$ cat src/rtl/snn_pool_event_encoder.sv
// snn_pool_event_encoder: turns a raster-ordered pooled feature stream into AER event words buffered in a small FIFO.
module snn_pool_event_encoder #(
  parameter int MAP_WIDTH  = 14,
  parameter int MAP_HEIGHT = 14,
  parameter int CHANNELS   = 32,
  parameter int DATA_WIDTH = 8,
  parameter int THRESHOLD  = 0,
  parameter int FIFO_DEPTH = 16
) (
  input  logic                            clk,
  input  logic                            reset,
  input  logic                            enable,
  input  logic [DATA_WIDTH-1:0]           s_axis_input_tdata,
  input  logic                            s_axis_input_tvalid,
  output logic                            s_axis_input_tready,
  input  logic                            s_axis_input_tlast,
  input  logic [7:0]                      s_axis_input_tuser,
  output logic [24+DATA_WIDTH-1:0]        m_axis_event_tdata,
  output logic                            m_axis_event_tvalid,
  input  logic                            m_axis_event_tready,
  output logic                            m_axis_event_tlast,
  output logic                            m_axis_event_tuser,
  output logic [31:0]                     event_count,
  output logic [31:0]                     frame_count,
  output logic [$clog2(FIFO_DEPTH):0]     fifo_level,
  output logic                            sync_error
);
  localparam int AW = $clog2(FIFO_DEPTH);
  localparam int LW = AW + 1;
  localparam int EW = 24 + DATA_WIDTH;
  localparam int MW = EW + 2;
  localparam logic [7:0] X_MAX = 8'(MAP_WIDTH - 1);
  localparam logic [7:0] Y_MAX = 8'(MAP_HEIGHT - 1);
  localparam logic [7:0] C_MAX = 8'(CHANNELS - 1);
  localparam logic [LW-1:0] FULL_LVL = LW'(FIFO_DEPTH);
  localparam logic [DATA_WIDTH-1:0] THR = DATA_WIDTH'(THRESHOLD);
  logic [MW-1:0] mem_q [FIFO_DEPTH];
  logic [MW-1:0] mem_d [FIFO_DEPTH];
  logic [AW-1:0] wr_ptr_q, wr_ptr_d, rd_ptr_q, rd_ptr_d;
  logic [LW-1:0] level_q, level_d;
  logic [7:0] x_q, x_d, y_q, y_d, ch_q, ch_d;
  logic [31:0] event_count_q, event_count_d, frame_count_q, frame_count_d;
  logic sync_error_q, sync_error_d;
  logic full, empty, accept, pop, push, hit, pos_last, frame_end;
  logic [MW-1:0] head, word;
  always_comb begin
    full = level_q == FULL_LVL;
    empty = level_q == '0;
    s_axis_input_tready = enable && !full;
    accept = s_axis_input_tvalid && s_axis_input_tready;
    head = mem_q[rd_ptr_q];
    pop = !empty && m_axis_event_tready;
    pos_last = x_q == X_MAX && y_q == Y_MAX && ch_q == C_MAX;
    frame_end = pos_last || s_axis_input_tlast;
    hit = s_axis_input_tdata > THR;
    push = accept && (hit || frame_end);
    // Low bits of each entry: tlast, then tuser (set only for a marker word).
    word = {ch_q, y_q, x_q, hit ? s_axis_input_tdata : DATA_WIDTH'(0), frame_end, !hit};
    m_axis_event_tvalid = !empty;
    m_axis_event_tdata = empty ? EW'(0) : head[MW-1:2];
    m_axis_event_tlast = !empty && head[1];
    m_axis_event_tuser = !empty && head[0];
    event_count = event_count_q;
    frame_count = frame_count_q;
    fifo_level = level_q;
    sync_error = sync_error_q;
  end
  always_comb begin
    mem_d = mem_q;
    if (push) mem_d[wr_ptr_q] = word;
    wr_ptr_d = push ? wr_ptr_q + AW'(1) : wr_ptr_q;
    rd_ptr_d = pop ? rd_ptr_q + AW'(1) : rd_ptr_q;
    level_d = level_q + LW'(push) - LW'(pop);
    event_count_d = event_count_q + 32'(pop && !head[0]);
    frame_count_d = frame_count_q + 32'(accept && frame_end);
    sync_error_d = sync_error_q || (accept && (s_axis_input_tuser != ch_q || s_axis_input_tlast != pos_last));
    x_d = x_q;
    y_d = y_q;
    ch_d = ch_q;
    if (accept) begin
      x_d = (frame_end || x_q == X_MAX) ? 8'd0 : x_q + 8'd1;
      y_d = (frame_end || (x_q == X_MAX && y_q == Y_MAX)) ? 8'd0 : y_q + 8'(x_q == X_MAX);
      ch_d = frame_end ? 8'd0 : ch_q + 8'(x_q == X_MAX && y_q == Y_MAX);
    end
  end
  always_ff @(posedge clk or posedge reset) begin
    if (reset) begin
      for (int i = 0; i < FIFO_DEPTH; i++) mem_q[i] <= '0;
      wr_ptr_q <= '0;
      rd_ptr_q <= '0;
      level_q <= '0;
      x_q <= '0;
      y_q <= '0;
      ch_q <= '0;
      event_count_q <= '0;
      frame_count_q <= '0;
      sync_error_q <= 1'b0;
    end else begin
      mem_q <= mem_d;
      wr_ptr_q <= wr_ptr_d;
      rd_ptr_q <= rd_ptr_d;
      level_q <= level_d;
      x_q <= x_d;
      y_q <= y_d;
      ch_q <= ch_d;
      event_count_q <= event_count_d;
      frame_count_q <= frame_count_d;
      sync_error_q <= sync_error_d;
    end
  end
endmodule

$ cat config.mk
export PLATFORM = asap7
export DESIGN_NAME = snn_pool_event_encoder
export DESIGN_NICKNAME = d
export VERILOG_FILES = /design/src/rtl/snn_pool_event_encoder.sv
export SDC_FILE = /design/constraint.sdc
export NUM_CORES = 1
export LEC_CHECK = 0
export BUFFER_PORTS_ARGS = -buffer_cell BUFx2_ASAP7_75t_R
export CORE_MARGIN = 1
export CORE_UTILIZATION = 60
export CORNER = BC
export CTS_CLUSTER_DIAMETER = 20
export CTS_CLUSTER_SIZE = 40
export DETAILED_ROUTE_END_ITERATION = 10
export HOLD_SLACK_MARGIN = 6.0
export PLACE_DENSITY = 0.8
export SYNTH_ARGS = -nofsm -noshare
export SYNTH_HDL_FRONTEND = slang
export SYNTH_SLANG_ARGS = --single-unit
$ cat constraint.sdc
# times in ps, capacitances in fF
create_clock -name clk -period 1920 [get_ports clk]
set_input_delay 576 -clock clk [delete_from_list [all_inputs] [get_ports clk]]
set_output_delay 576 -clock clk [all_outputs]
set_load 2 [all_outputs]
==> results.sh, run 1 <==
export IMPL_tritoncts="done"
export IMPL_report_final_hold_viol_count=0
export IMPL_holdBufCountCts=0
export IMPL_globalRouteOverflowTotal=0
export IMPL_avgRoutedWirePerCell_um=2.474
export IMPL_skew_pair_late_insertion_delay_ps=77
export IMPL_floorplan_die_height_um=31.12
export IMPL_max_freq_mhz=832.7
export IMPL_postSynthRegisterBits=646
export IMPL_synthesis_area_um2=508.7
export IMPL_die_area_um2=968.3
export IMPL_tightest_slew_ps=279.1
export IMPL_worst_r2r_setup_slack_ps=1375
export IMPL_design_final_nets=4077
export IMPL_worst_path_largest_cell_delay_ps=17
export IMPL_setup_clock_skew_after_layout_ps=11.13
export IMPL_core_um2=839.3
export IMPL_root_buffer="BUFx8"
export IMPL_r2r_start="rd_ptr_q[2]$_DFFE_PP0P_"
export IMPL_post_layout_nonfiller_instances=4322
export IMPL_drv_slew=0
export IMPL_cp_arrival_ps=625
export IMPL_reg2regPathDepth=7
export IMPL_cts_sinks=646
export IMPL_crit_type="primary input to output pin"
export IMPL_htree_levels=1
export IMPL_antenna_cells_inserted=0
export IMPL_worst_path_dominant_cell_family="buffers and inverters"
export IMPL_cts_repair_resized=0
export IMPL_endpoint_kind="output pin"
export IMPL_finalSetupViolCount=0
export IMPL_syn_instance_count=3539
export IMPL_area_growth_synth_to_final_pct=5.692
export IMPL_synthDistinctLibCells=31
export IMPL_detailed_placer_s_ending_hpwl_um=6052
export IMPL_final_cell_mix="NAND2x1, DFFASRHQNx1, TIEHIx1, OA21x2, INVx1"
export IMPL_startpoint_of_the_most_critical_hold_path="mem_q[501]$_DFFE_PP0P_"
export IMPL_critPathLaunchType="primary input"
export IMPL_cp_data_required_time_ps=1344
export IMPL_dieWidth_um=31.12
export IMPL_worstSetupEndpoint="s_axis_input_tready"
export IMPL_ys_async_rst_share=1.000
export IMPL_postRouteAntennaNets=0
export IMPL_synth_flop_cell="DFFASRHQNx1"
export IMPL_worst_hold_path_type="flop to flop"
export IMPL_grt_first_pass_wirelength_um=16360
export IMPL_max_cap_violations=0
export IMPL_cp_slowest_cell="BUFx2"
export IMPL_globalplace_congestion=0.5550
export IMPL_numPortBuffers=127
export IMPL_layout_drive_gt1_share=0.2923
export IMPL_synth_yosys_seq_area_share=0.4814
export IMPL_timing_final_crit_share=0.6255
export IMPL_final_setup_margin_ps=719.1
export IMPL_first_iter_violations=1082
export IMPL_worst_r2r_endpoint="event_count[30]$_DFF_PP0_"
export IMPL_postCtsSetupBuffers=0
export IMPL_placed_cell_area_um2=530.8
export IMPL_postLayoutCellArea_um2=537.6
export IMPL_timing_slew_headroom=0.1278
export IMPL_grt_max_degree=150
export IMPL_worstSetupStartpoint="enable"
export IMPL_postRouteWirelength_um=10690
export IMPL_most_frequent_standard_cell_in_the_layout_excluding_fill_and_tap_cells="NAND2x1"
export IMPL_groute_usage_overall=0.1310
export IMPL_dp_cells=4300
export IMPL_power_density_nw_per_um2=4445
export IMPL_core_rowCount=107
export IMPL_worstPathCellList="BUFx2, INVx1, AOI21x1, BUFx2"
export IMPL_initial_utilization=0.6061
export IMPL_yosys_warnings=1
export IMPL_via_count=33930
export IMPL_leakage_nw=273.6
export IMPL_firstDrtPassIters=4
export IMPL_finalSetupTns_ps=0
export IMPL_ctsLongestPathBuffers=3
export IMPL_detailedPlace_worstSlack_ps=719.6
export IMPL_rsz0062_at_grt="false"
export IMPL_critical_path_cell_count=4
export IMPL_io_pins=128
export IMPL_cts_reportedPaths_clkPinSlew_ps=20
export IMPL_fillers=4503
export IMPL_path_common_cell="BUFx2"
export IMPL_path_max_fanout=2
export IMPL_critical_path_n_buffers_inverters=3
export IMPL_route_detailed_vias_per_inst=7.851
export IMPL_first_global_vias=29802
export IMPL_run_status="completed"
export IMPL_syn_area_per_cell_um2=0.1437
export IMPL_max_vdd_ir_drop_mv=1.502
export IMPL_drt_drc_violations_left=0
export IMPL_cts_inserted_buffers=20
export IMPL_timing_final_crit_period_ps=1201
cells by family (layout without fill, tap and decap cells):
family / Yosys count / count (layout) / share of synthesized area
flip-flops: 646 / 646 / 0.4814
AO/OA/AOI/OAI: 889 / 889 / 0.1898
XOR/XNOR: 90 / 90 / 0.02838
AND/OR/NAND/NOR: 1239 / 1239 / 0.2171
buffers and inverters: 673 / 543 / 0.08283
adder cells (fa/ha/maj): 1 / 1 / 0.0004013
other: 1 / 646 / 0.00008599
worst register-to-register path: cells and delay by family (launching register included):
family | cells | stage delay [ps]
AND/OR/NAND/NOR | 3 | 119
XOR/XNOR | 1 | 22
flip-flops | 1 | 99
AO/OA/AOI/OAI | 2 | 161
buffers and inverters | 1 | 125
area by class of cell:
class                   count  area, µm²  area share
clock buffers              21      6.299     0.01172
repair buffers            150      11.68     0.02172
inverters                 371      16.32     0.03035
well taps                 268      7.815     0.01454
tie cells                 646      28.26     0.05256
multi-input cells        2219      221.8      0.4126
clock inverters             1     0.5540    0.001031
flip-flops and latches    646      244.9      0.4555
how the worst min path moves through the flow:
| stage | cells after the start | end |
|---|---|---|
| floorplan | 1 | mem_q[123]$_DFFE_PP0P_ |
| global placement | 1 | mem_q[405]$_DFFE_PP0P_ |
| detailed placement | 1 | mem_q[403]$_DFFE_PP0P_ |
| CTS | 1 | mem_q[534]$_DFFE_PP0P_ |
| global route | 1 | mem_q[541]$_DFFE_PP0P_ |
| finish | 1 | mem_q[501]$_DFFE_PP0P_ |
where the power goes:
part / switching [mW] / internal (mW) / total (mW)
Combinational: 0.523 / 0.641 / 1.16
Sequential: 0.165 / 0.805 / 0.970
Clock: 0.160 / 0.0957 / 0.255
Total: 0.848 / 1.54 / 2.39
cells in the mapped netlist (29+ instances only):
| library cell | count | area (µm²) |
|---|---|---|
| OA21x2 | 461 | 47.05 |
| OA211x2 | 271 | 31.61 |
| OR4x1 | 42 | 4.287 |
| OR3x1 | 181 | 15.83 |
| NAND2x1 | 700 | 61.24 |
| INVx1 | 369 | 16.14 |
| AND2x2 | 139 | 12.16 |
| BUFx3 | 36 | 3.149 |
| OR5x1 | 30 | 3.499 |
| AOI21x1 | 118 | 13.76 |
| OR2x2 | 29 | 2.537 |
| BUFx2 | 235 | 17.13 |
| AND3x1 | 81 | 7.086 |
| XNOR2x2 | 76 | 12.19 |
| DFFASRHQNx1 | 646 | 244.9 |
metrics by stage:
stage                     power (mW)  utilization  hold slack, ps
after floorplan                2.017            -           38.36
after CTS                      2.379       0.6406           39.94
after global placement         2.121       0.6324           39.36
after global routing           2.460       0.6406           40.37
final                          2.390       0.6406           39.52
after detailed placement       2.134       0.6324           39.76
sequential cells by signal, indices dropped and copies added, names as in the netlist:
| signal | cells |
|---|---|
| event_count | 32 |
| mem_q | 544 |
| x_q | 8 |
| ch_q | 8 |
| y_q | 8 |
| sync_error | 1 |
| rd_ptr_q | 4 |
| frame_count | 32 |
| wr_ptr_q | 4 |
| fifo_level | 5 |
metal layers:
| metal | global-route usage | vias up | wire, µm |
|---|---|---|---|
| M1 | - | 11971 | - |
| M2 | 0.3164 | 19202 | 3528 |
| M3 | 0.2861 | 2566 | 5574 |
| M4 | 0.01751 | 191 | 1343 |
| M5 | 0.01925 | 0 | 245 |
| M6 | 0 | 0 | 0 |
| M7 | 0 | - | 0 |
Note: power is estimated with default switching activity, not from simulation.
==> run 2, diff against run 1 <==
Settings changed: ABC_AREA set to 1, CORE_UTILIZATION 60 to 56, PLACE_DENSITY 0.8 to 0.78.
Clock period 1920 ps to 1090 ps, I/O delays scaled along.
==> run 2 against run 1 <==
Effect of this change:
- count of clock-buffer cells in the layout stayed put
- non-clock buffer count is 17 higher
- sequential cell count stayed put
- area after synthesis is 2.4% lower
- core utilization is 3.4 points lower
- clock power is 76% higher
- die area is 4.3% higher
- cell count is 2.8% lower
- design area is 1.4% lower
- routed wire length is 1.9% higher
- largest power group unchanged
==> results.sh, run 2 <==
export IMPL_run_status="completed"
export IMPL_io_pins=128
export IMPL_power_density_nw_per_um2=8280
export IMPL_dieWidth_um=31.78
export IMPL_crit_type="flop to output pin"
export IMPL_leakage_nw=247.2
export IMPL_cts_inserted_buffers=20
export IMPL_postRouteWirelength_um=10890
export IMPL_firstDrtPassIters=4
export IMPL_detailed_placer_s_ending_hpwl_um=6510
export IMPL_endpoint_kind="output pin"
export IMPL_floorplan_die_height_um=31.78
export IMPL_cts_reportedPaths_clkPinSlew_ps=22
export IMPL_grt_max_degree=137
export IMPL_rsz0062_at_grt="false"
export IMPL_synth_most_common_cell="AO21x1"
export IMPL_most_frequent_standard_cell_in_the_layout_excluding_fill_and_tap_cells="AO21x1"
export IMPL_root_buffer="BUFx8"
export IMPL_m4WireLength_um=1608
export IMPL_setup_clock_skew_after_layout_ps=13.29
export IMPL_worstPathCellList="INVx3, BUFx6f, AO21x1, AO21x1, AO21x1, AO21x1, AOI21x1, BUFx2"
export IMPL_yosys_warnings=1
export IMPL_startpoint_of_the_most_critical_hold_path="mem_q[27]$_DFFE_PP0P_"
export IMPL_antenna_cells_inserted=0
export IMPL_finalSetupTns_ps=0
export IMPL_postRouteAntennaNets=0
export IMPL_cts_repair_resized=0
export IMPL_r2r_start="x_q[0]$_DFFE_PP0P_"
export IMPL_cp_data_required_time_ps=763
export IMPL_holdBufCountCts=0
export IMPL_wl_m2_um=3782
export IMPL_cp_slowest_cell="DFFASRHQNx1"
export IMPL_timing_final_crit_period_ps=815.9
export IMPL_yosys_top_cells_count="AO21x1, DFFASRHQNx1, NAND2x1"
export IMPL_power_share_clock=0.102
export IMPL_skew_pair_late_insertion_delay_ps=78
export IMPL_synth_flop_cell="DFFASRHQNx1"
export IMPL_path_max_fanout=129
export IMPL_groute_usage_overall=0.1273
export IMPL_tightest_slew_ps=295.0
export IMPL_drv_slew=0
export IMPL_area_growth_synth_to_final_pct=6.815
export IMPL_timing_final_crit_share=0.7485
export IMPL_route_detailed_vias_per_inst=8.076
export IMPL_synthesis_area_um2=496.5
export IMPL_core_um2=874.1
export IMPL_core_rowCount=109
export IMPL_globalplace_congestion=0.5737
export IMPL_numPortBuffers=127
export IMPL_report_final_hold_viol_count=0
export IMPL_max_freq_mhz=1226
export IMPL_max_vdd_ir_drop_mv=2.968
export IMPL_grt_first_pass_wirelength_um=16690
export IMPL_power_frac_seq=0.394
export IMPL_first_global_vias=29802
export IMPL_final_cell_mix="AO21x1, DFFASRHQNx1, TIEHIx1, NAND2x1, OA21x2"
export IMPL_postSynthRegisterBits=646
export IMPL_htree_levels=1
export IMPL_post_synth_main_area_contributors="DFFASRHQNx1, AO21x1, OA21x2, NAND2x1, BUFx2"
export IMPL_postCtsSetupBuffers=0
export IMPL_layout_drive_gt1_share=0.1985
export IMPL_cp_arrival_ps=489
export IMPL_max_ffs_per_register=544
export IMPL_path_common_cell="AO21x1"
export IMPL_drt_drc_violations_left=0
export IMPL_detailedPlace_worstSlack_ps=361.6
export IMPL_timing_slew_headroom=0.07816
export IMPL_internal_power_mw=2.795
export IMPL_critPathLaunchType="flop"
export IMPL_m3_wl_um=5350
export IMPL_avgRoutedWirePerCell_um=2.591
export IMPL_cts_sinks=646
export IMPL_share_comb_of_total_power=0.504
export IMPL_ys_async_rst_share=1.000
export IMPL_syn_area_per_cell_um2=0.1472
export IMPL_yosys_area_top_type="DFFASRHQNx1"
export IMPL_design_final_nets=3953
export IMPL_regMostFlops="mem_q"
export IMPL_switching_power_mw=1.596
export IMPL_finalSetupViolCount=0
export IMPL_final_setup_margin_ps=274.1
export IMPL_max_cap_violations=0
export IMPL_die_area_um2=1010
export IMPL_worst_hold_path_type="flop to flop"
export IMPL_initial_utilization=0.5681
export IMPL_worst_path_largest_cell_delay_ps=96
export IMPL_synth_yosys_seq_area_share=0.4932
export IMPL_syn_instance_count=3372
export IMPL_first_iter_violations=922
export IMPL_globalRouteOverflowTotal=0
export IMPL_ctsLongestPathBuffers=3
export IMPL_via_count=33945
export IMPL_netSwitchingFraction=0.3635
export IMPL_synth_top_area_share=0.4932
export IMPL_tritoncts="done"
export IMPL_synthDistinctLibCells=32
export IMPL_worstSetupStartpoint="rd_ptr_q[0]$_DFFE_PP0P_"
run 2: cell types whose count changed after synthesis, moves of 32 or more:
cell,previous run,this run
OR3x1,181,0
OAI21x1,17,88
AO21x1,19,823
NAND2x1,700,497
AOI21x1,118,69
OA211x2,271,1
OR4x1,42,4
XNOR2x2,76,0
AND2x2,139,35
XOR2x2,14,71
BUFx2,235,203
INVx1,369,159
NOR2x1,14,71
run 2: metrics by stage:
step / cell area (µm²) / std cells / hold slack (ps) / total power [mW] / util
2_1_floorplan: 524.7 / 4017 / 37.24 / 3.659 / -
3_3_place_gp: 523.5 / 4181 / 38.23 / 3.920 / 0.5989
3_5_place_dp: 523.5 / 4181 / 38.65 / 3.938 / 0.5989
4_1_cts: 530.4 / 4203 / 38.73 / 4.368 / 0.6068
5_1_grt: 530.4 / 4203 / 39.29 / 4.513 / 0.6068
6_report: 530.4 / 4203 / 38.69 / 4.391 / 0.6068
run 2: layout make-up:
cell class                      count  area, µm²
Timing Repair Buffer              167      13.46
Multi-Input combinational cell   2285      221.5
Inverter                          164      7.407
Tap cell                          273      7.961
Fill cell                        4483      343.7
Tie cell                          646      28.26
Sequential cell                   646      244.9
Clock inverter                      1     0.5540
Clock buffer                       21      6.299
run 2: metal layers:
metal / part of all wire / GRT usage
M7: 0 / 0
M6: 0 / 0
M2: 0.35 / 0.3274
M5: 0.014 / 0.01129
M3: 0.49 / 0.2615
M4: 0.15 / 0.02511
run 2: path summary, 6_finish.rpt:
| check | slack [ps] | endpoint | cells after the start |
|---|---|---|---|
| worst min-delay path | 39 | mem_q[27]$_DFFE_PP0P_ | 1 |
| min in group asynchronous | 264 | mem_q[6]$_DFFE_PP0P_ | 2 |
| worst max register to register | 512 | mem_q[341]$_DFFE_PP0P_ | 12 |
| max in group asynchronous | 619 | event_count[26]$_DFF_PP0_ | 3 |
| worst min register to register | 39 | mem_q[27]$_DFFE_PP0P_ | 1 |
| worst max-delay path | 274 | m_axis_event_tdata[5] | 8 |
run 2: critical path, delay by kind of cell, from the launching register on:
family,cells,cell delay [ps]
AO/OA/AOI/OAI,5,108
flip-flops,1,96
buffers and inverters,3,134
run 2: power by group through the flow:
stage / combinational (mW) / sequential, mW / clock, mW
2_1_floorplan: 1.92 / 1.74 / 0
3_3_place_gp: 2.17 / 1.75 / 0
3_5_place_dp: 2.19 / 1.75 / 0
4_1_cts: 2.19 / 1.73 / 0.449
5_1_grt: 2.30 / 1.75 / 0.468
6_report: 2.21 / 1.73 / 0.448
run 2: logic make-up (layout without fill, tap and decap cells):
logic type      after synthesis  in the layout  share of synthesized area
flops                       646            646                     0.4932
fa+ha+maj                     1              1                  0.0004111
xor+xnor                     71             71                    0.02293
buf+inv                     440            353                    0.06117
other cells                   1            646                 0.00008809
simple gates                775            775                     0.1460
compound gates             1438           1438                     0.2762
